<file path="config.mk">
export PLATFORM = asap7
export DESIGN_NAME = board_serializer
export DESIGN_NICKNAME = d
export VERILOG_FILES = /design/src/rtl/nonogram_pkg.sv /design/src/rtl/row_byte_select.sv /design/src/rtl/board_serializer.sv
export SDC_FILE = /design/constraint.sdc
export NUM_CORES = 1
export LEC_CHECK = 0
export ABC_AREA = 1
export CAP_MARGIN = 5
export CORE_MARGIN = 1.5
export CORE_UTILIZATION = 32
export CORNER = WC
export CTS_CLUSTER_DIAMETER = 10
export DETAILED_ROUTE_END_ITERATION = 10
export DONT_BUFFER_PORTS = 1
export SKIP_LAST_GASP = 1
export SLEW_MARGIN = 10
export SYNTH_ARGS = -nofsm -noshare
export SYNTH_HDL_FRONTEND = slang
export SYNTH_SLANG_ARGS = --single-unit
</file>
<file path="constraint.sdc">
# times in ps, capacitances in fF
create_clock -name clk -period 580 [get_ports clk]
set_input_delay 29 -clock clk [delete_from_list [all_inputs] [get_ports clk]]
set_output_delay 29 -clock clk [all_outputs]
set_load 1 [all_outputs]
</file>
<file path="src/rtl/nonogram_pkg.sv">
// Shared nonogram constants, serializer state type and row packing helper.
// Used by both the board parser and board_serializer.
package nonogram_pkg;

    localparam int MAX_ROWS = 11;
    localparam int MAX_COLS = 11;
    localparam int BYTE_W   = 8;

    typedef enum logic [2:0] {
        S_IDLE,
        S_HDR_M,
        S_HDR_N,
        S_ROW,
        S_CHK,
        S_FIN
    } ser_state_t;

    // Bytes per packed row: columns never exceed 16.
    function automatic logic [1:0] row_bytes(input logic [4:0] n);
        return (n > 5'd8) ? 2'd2 : 2'd1;
    endfunction

endpackage

</file>
<file path="src/rtl/row_byte_select.sv">
// Picks one packed byte of a board row, MSB = lowest column of the byte.
// Columns at or beyond n read as zero.
module row_byte_select #(
    parameter int MAX_ROWS = nonogram_pkg::MAX_ROWS,
    parameter int MAX_COLS = nonogram_pkg::MAX_COLS
) (
    input  logic [MAX_ROWS*MAX_COLS-1:0]    board_i,
    input  logic [$clog2(MAX_ROWS)-1:0]     row_idx_i,
    input  logic                            byte_idx_i,
    input  logic [$clog2(MAX_COLS)-1:0]     n_i,
    output logic [nonogram_pkg::BYTE_W-1:0] byte_o
);

    logic [MAX_COLS-1:0] row_bits;
    logic [15:0]         cols;

    assign row_bits = MAX_COLS'(board_i >> (int'(row_idx_i) * MAX_COLS));

    always_comb begin
        cols = '0;
        for (int c = 0; c < MAX_COLS; c++) begin
            cols[c] = row_bits[c] & (c < int'(n_i));
        end
    end

    always_comb begin
        byte_o = '0;
        for (int b = 0; b < 8; b++) begin
            byte_o[7-b] = byte_idx_i ? cols[8+b] : cols[b];
        end
    end

endmodule

</file>
<file path="src/rtl/board_serializer.sv">
// Streams a captured board as m, n, then packed rows over valid/ready.
// Define BOARD_SERIALIZER_CHECKSUM_EN to append an XOR checksum byte.
module board_serializer #(
    parameter int MAX_ROWS = nonogram_pkg::MAX_ROWS,
    parameter int MAX_COLS = nonogram_pkg::MAX_COLS
) (
    input  logic                            clk,
    input  logic                            rst,
    input  logic                            valid_in,
    input  logic [MAX_ROWS*MAX_COLS-1:0]    solution,
    input  logic [$clog2(MAX_ROWS)-1:0]     m,
    input  logic [$clog2(MAX_COLS)-1:0]     n,
    input  logic                            tx_ready,
    output logic                            byte_valid,
    output logic [nonogram_pkg::BYTE_W-1:0] byte_out,
    output logic                            busy,
    output logic                            done
);

    import nonogram_pkg::*;

    localparam int MW = $clog2(MAX_ROWS);
    localparam int NW = $clog2(MAX_COLS);
    localparam int SW = MAX_ROWS * MAX_COLS;

    localparam logic [MW-1:0] M_CAP = MW'(MAX_ROWS);
    localparam logic [NW-1:0] N_CAP = NW'(MAX_COLS);

`ifdef BOARD_SERIALIZER_CHECKSUM_EN
    localparam ser_state_t TAIL = S_CHK;
`else
    localparam ser_state_t TAIL = S_FIN;
`endif

    ser_state_t state_q, state_d;

    logic [SW-1:0]     sol_q;
    logic [MW-1:0]     m_q;
    logic [NW-1:0]     n_q;
    logic [MW-1:0]     row_q, row_d;
    logic              byte_q, byte_d;
    logic [BYTE_W-1:0] row_byte;
    logic              capture;
    logic              xfer;
    logic              empty;
    logic              two_b;
    logic              last_byte;

`ifdef BOARD_SERIALIZER_CHECKSUM_EN
    logic [BYTE_W-1:0] chk_q, chk_d;
`endif

    assign capture   = (state_q == S_IDLE) && valid_in;
    assign xfer      = byte_valid && tx_ready;
    assign empty     = (m_q == '0) || (n_q == '0);
    assign two_b     = (row_bytes(5'(n_q)) == 2'd2);
    assign last_byte = (row_q == m_q - MW'(1)) && (byte_q || !two_b);

    row_byte_select #(
        .MAX_ROWS (MAX_ROWS),
        .MAX_COLS (MAX_COLS)
    ) u_sel (
        .board_i    (sol_q),
        .row_idx_i  (row_q),
        .byte_idx_i (byte_q),
        .n_i        (n_q),
        .byte_o     (row_byte)
    );

    always_comb begin
        state_d = state_q;
        row_d   = row_q;
        byte_d  = byte_q;
        unique case (state_q)
            S_IDLE: begin
                if (valid_in) begin
                    state_d = S_HDR_M;
                    row_d   = '0;
                    byte_d  = 1'b0;
                end
            end
            S_HDR_M: if (xfer) state_d = S_HDR_N;
            S_HDR_N: if (xfer) state_d = empty ? TAIL : S_ROW;
            S_ROW: begin
                if (xfer) begin
                    if (last_byte) begin
                        state_d = TAIL;
                    end else if (two_b && !byte_q) begin
                        byte_d = 1'b1;
                    end else begin
                        byte_d = 1'b0;
                        row_d  = row_q + MW'(1);
                    end
                end
            end
`ifdef BOARD_SERIALIZER_CHECKSUM_EN
            S_CHK: if (xfer) state_d = S_FIN;
`endif
            S_FIN:   state_d = S_IDLE;
            default: state_d = S_IDLE;
        endcase
    end

`ifdef BOARD_SERIALIZER_CHECKSUM_EN
    always_comb begin
        chk_d = chk_q;
        if (capture) begin
            chk_d = '0;
        end else if (xfer) begin
            chk_d = chk_q ^ byte_out;
        end
    end
`endif

    always_comb begin
        byte_valid = 1'b0;
        byte_out   = '0;
        busy       = (state_q != S_IDLE);
        done       = (state_q == S_FIN);
        unique case (state_q)
            S_HDR_M: begin
                byte_valid = 1'b1;
                byte_out   = BYTE_W'(m_q);
            end
            S_HDR_N: begin
                byte_valid = 1'b1;
                byte_out   = BYTE_W'(n_q);
            end
            S_ROW: begin
                byte_valid = 1'b1;
                byte_out   = row_byte;
            end
`ifdef BOARD_SERIALIZER_CHECKSUM_EN
            S_CHK: begin
                byte_valid = 1'b1;
                byte_out   = chk_q;
            end
`endif
            default: begin
                byte_valid = 1'b0;
                byte_out   = '0;
            end
        endcase
    end

    always_ff @(posedge clk or negedge rst) begin
        if (!rst) begin
            state_q <= S_IDLE;
            row_q   <= '0;
            byte_q  <= 1'b0;
            sol_q   <= '0;
            m_q     <= '0;
            n_q     <= '0;
        end else begin
            state_q <= state_d;
            row_q   <= row_d;
            byte_q  <= byte_d;
            if (capture) begin
                sol_q <= solution;
                m_q   <= (m > M_CAP) ? M_CAP : m;
                n_q   <= (n > N_CAP) ? N_CAP : n;
            end
        end
    end

`ifdef BOARD_SERIALIZER_CHECKSUM_EN
    always_ff @(posedge clk or negedge rst) begin
        if (!rst) begin
            chk_q <= '0;
        end else begin
            chk_q <= chk_d;
        end
    end
`endif

endmodule

</file>
==> out/metrics.yaml <==
outcome: "complete, no violations"
place_ws_ps: 85.4
peakVddDrop_v: 0.00268
ios: 144
grt.total_usage_pct: 7.96
netlist_top_cells_area: "DFFASRHQNx1 (46%), AO21x1 (13%), AND3x1 (5.9%)"
hold_viol_final: 0
min_path_type: "in2reg"
antennaDiodeCount: 0
rsz0062_at_grt: "true"
critPathArrivalTime_ps: 531
avgViaCountPerCell: 6.48
start_util_pct: 32.6
nets: 1558
clockRootBuffer: "BUFx4"
detail-route-antenna-nets: 0
dpl.hpwl_um: 2240
setup_ws_ps: 20.2
routed_wl_um: 3350
clock_sinks: 137
vias: 10194
netlist_instances: 824
register_area_um2: 51.9
grt_pass1_vias: 8214
end_kind: "output port"
drive_gt1_share_pct: 41.2
synth_area_leader_cell: "DFFASRHQNx1"
finalSetupViolCount: 0
wl_m4_um: 291
grt_max_degree: 138
grt_pass1_wl_um: 4660
core_region_area_um2: 343
die_w_um: 21.7
clk_pin_slew_worst_paths_ps: 24
first_pass_iters: 4
cts_tree: "built"
max_freq_ghz: 1.79
synthArstFlopShare_pct: 100
min_period_over_period_pct: 96.5
synth.top_cell.area_share_pct: 46.4
drt-initial-drc-count: 272
synth.avg_cell_area_um2: 0.136
remaining_drc_errors: 0
die_h_um: 21.7
maxSlewViolCount: 0
io_buffers: 0
cts-buffers-inserted: 17
multiInputGateArea_um2: 50.8
rows: 68
wl_m2_um: 1260
ys_warn_count: 1
ys_types: 31
skew_ps: 8.75
fin_crit_ps: 560
cp-start-kind: "flop"
worstSkewPairLatency_ps: 129
ys_seq_elements: 137
synthToLayoutAreaGrowth_pct: 44.4
routed-wl-m3_um: 1660
fillers: 1684
power.density_nw_per_um2: 8740
dieArea_um2: 471
htreeDepth: 4
total_leakage_power_uw: 1.67
maxCapViolCount: 0
syn-cell-area_um2: 112
grt.overflow.total: 0
wl_per_cell_um: 2.13
gp_congestion: 0.553
worstMarginPinSlew_ps: 225
cp_max_fo: 14
worstSetupPathType: "reg2out"
critPathRequiredTime_ps: 551
max-clock-path-buffers: 2
fin_hold_ws_ps: 1.97
yosysSeqAreaShare_pct: 46.4
max-slew-margin-rel_pct: 29.8
synth_ff_type: "DFFASRHQNx1"
critical path, cell delays in order, from the launching register on:
cell	delay [ps]
DFFASRHQNx1	116
INVx2	42
BUFx3	65
OA21x2	49
OA21x2	33
OAI21x1	16
OAI21x1	32
NAND2x1	19
AOI21x1	29
logic make-up after synthesis:
logic type / share of synthesized area, %
simple gates: 19.5
buf+inv: 8.33
other cells: 0.0391
flops: 46.4
compound gates: 25.3
xor+xnor: 0.430
layout make-up:
type                            count  share of cell area, %
Inverter                           99                   2.79
Clock buffer                       22                   2.66
Tie cell                          137                   3.71
Tap cell                          136                   2.45
Multi-Input combinational cell    525                   31.4
Clock inverter                     10                  0.866
Sequential cell                   137                   32.1
Timing Repair Buffer              508                   23.9
sequential cells by signal, indices dropped and copies added, names as in the netlist:
register and flops:
sol_q 121, state_q 3, byte_q 1, row_q 4
n_q 4, m_q 4
final timing paths:
check	start	end	slack, ps	cells after the start
worst min register to register	byte_q	byte_q	116	1
worst min-delay path	solution[49]	sol_q[49]	2	5
min in group asynchronous	rst	sol_q[62]	9	5
worst max-delay path	row_q[0]	byte_out[7]	20	8
max in group asynchronous	rst	sol_q[46]	351	7
worst max register to register	state_q[1]	sol_q[17]	75	8
per-stage QoR:
step	power [µW]	util, %	std cells	setup TNS (ps)	instance area (µm²)
after floorplan	919	-	960	0	118
after global routing	1460	47.1	1574	-2.82	162
final	1410	47.1	1574	0	162
after global placement	980	34.6	1052	0	119
after detailed placement	984	34.6	1052	0	119
after CTS	1330	41.1	1306	0	141
what timing repair did:
action,in CTS,in global routing
endpoints found under the hold margin,274,176
setup buffers,3,2
hold buffers,219,263
setup endpoints to repair,8,8
cloned,0,1
pin swaps,0,1
cell usage in the layout, fill, tap and decap left out, types with 3 or more instances in the layout:
| cell type | synthesis | layout |
|---|---|---|
| BUFx2 | 50 | 488 |
| AO21x1 | 169 | 169 |
| DFFASRHQNx1 | 137 | 137 |
| TIEHIx1 | 1 | 137 |
| INVx1 | 93 | 90 |
| AND3x1 | 76 | 76 |
| NOR2x1 | 75 | 72 |
| NAND2x1 | 63 | 63 |
| OAI21x1 | 31 | 31 |
| AOI21x1 | 21 | 21 |
| OA21x2 | 20 | 20 |
| BUFx10 | 0 | 18 |
| AO221x1 | 12 | 12 |
| AO32x1 | 11 | 11 |
| AND2x2 | 9 | 9 |
| INVx2 | 5 | 7 |
| AND4x1 | 6 | 6 |
| BUFx8 | 0 | 6 |
| BUFx3 | 9 | 6 |
| OR3x1 | 5 | 5 |
| BUFx6f | 3 | 5 |
| NOR2x2 | 1 | 4 |
| INVx4 | 1 | 4 |
| AOI22x1 | 4 | 4 |
| OA22x2 | 4 | 4 |
| NAND3x1 | 4 | 4 |
| OA211x2 | 3 | 3 |
| AOI221x1 | 3 | 3 |
| INVx3 | 0 | 3 |
cells in the mapped netlist (all sizes together) (5+ instances only):
cell and count:
AND2 9, AND4 6, OAI21 31, NOR2 76, AOI21 21, AO32 11, OR3 5, AO21 169
BUF 62, NAND2 64, AND3 76, DFFASRHQN 137, OA21 20, INV 99, AO221 12
power breakdown:
part | total (µW) | leakage (µW) | internal (µW) | switching [µW]
Combinational | 755 | 1.26 | 390 | 364
Sequential | 432 | 0.314 | 364 | 67.2
Clock | 224 | 0.104 | 128 | 96.3
routing by layer:
| metal | vias up | share of wire, % | GRT usage, % |
|---|---|---|---|
| M7 | - | 0 | 0 |
| M6 | 0 | 0 | 0 |
| M5 | 0 | 4.1 | 3.33 |
| M4 | 112 | 8.7 | 3.20 |
| M3 | 657 | 49 | 15.1 |
| M2 | 5595 | 38 | 17.6 |
| M1 | 3830 | - | - |
(Power assumes the default switching activity.)
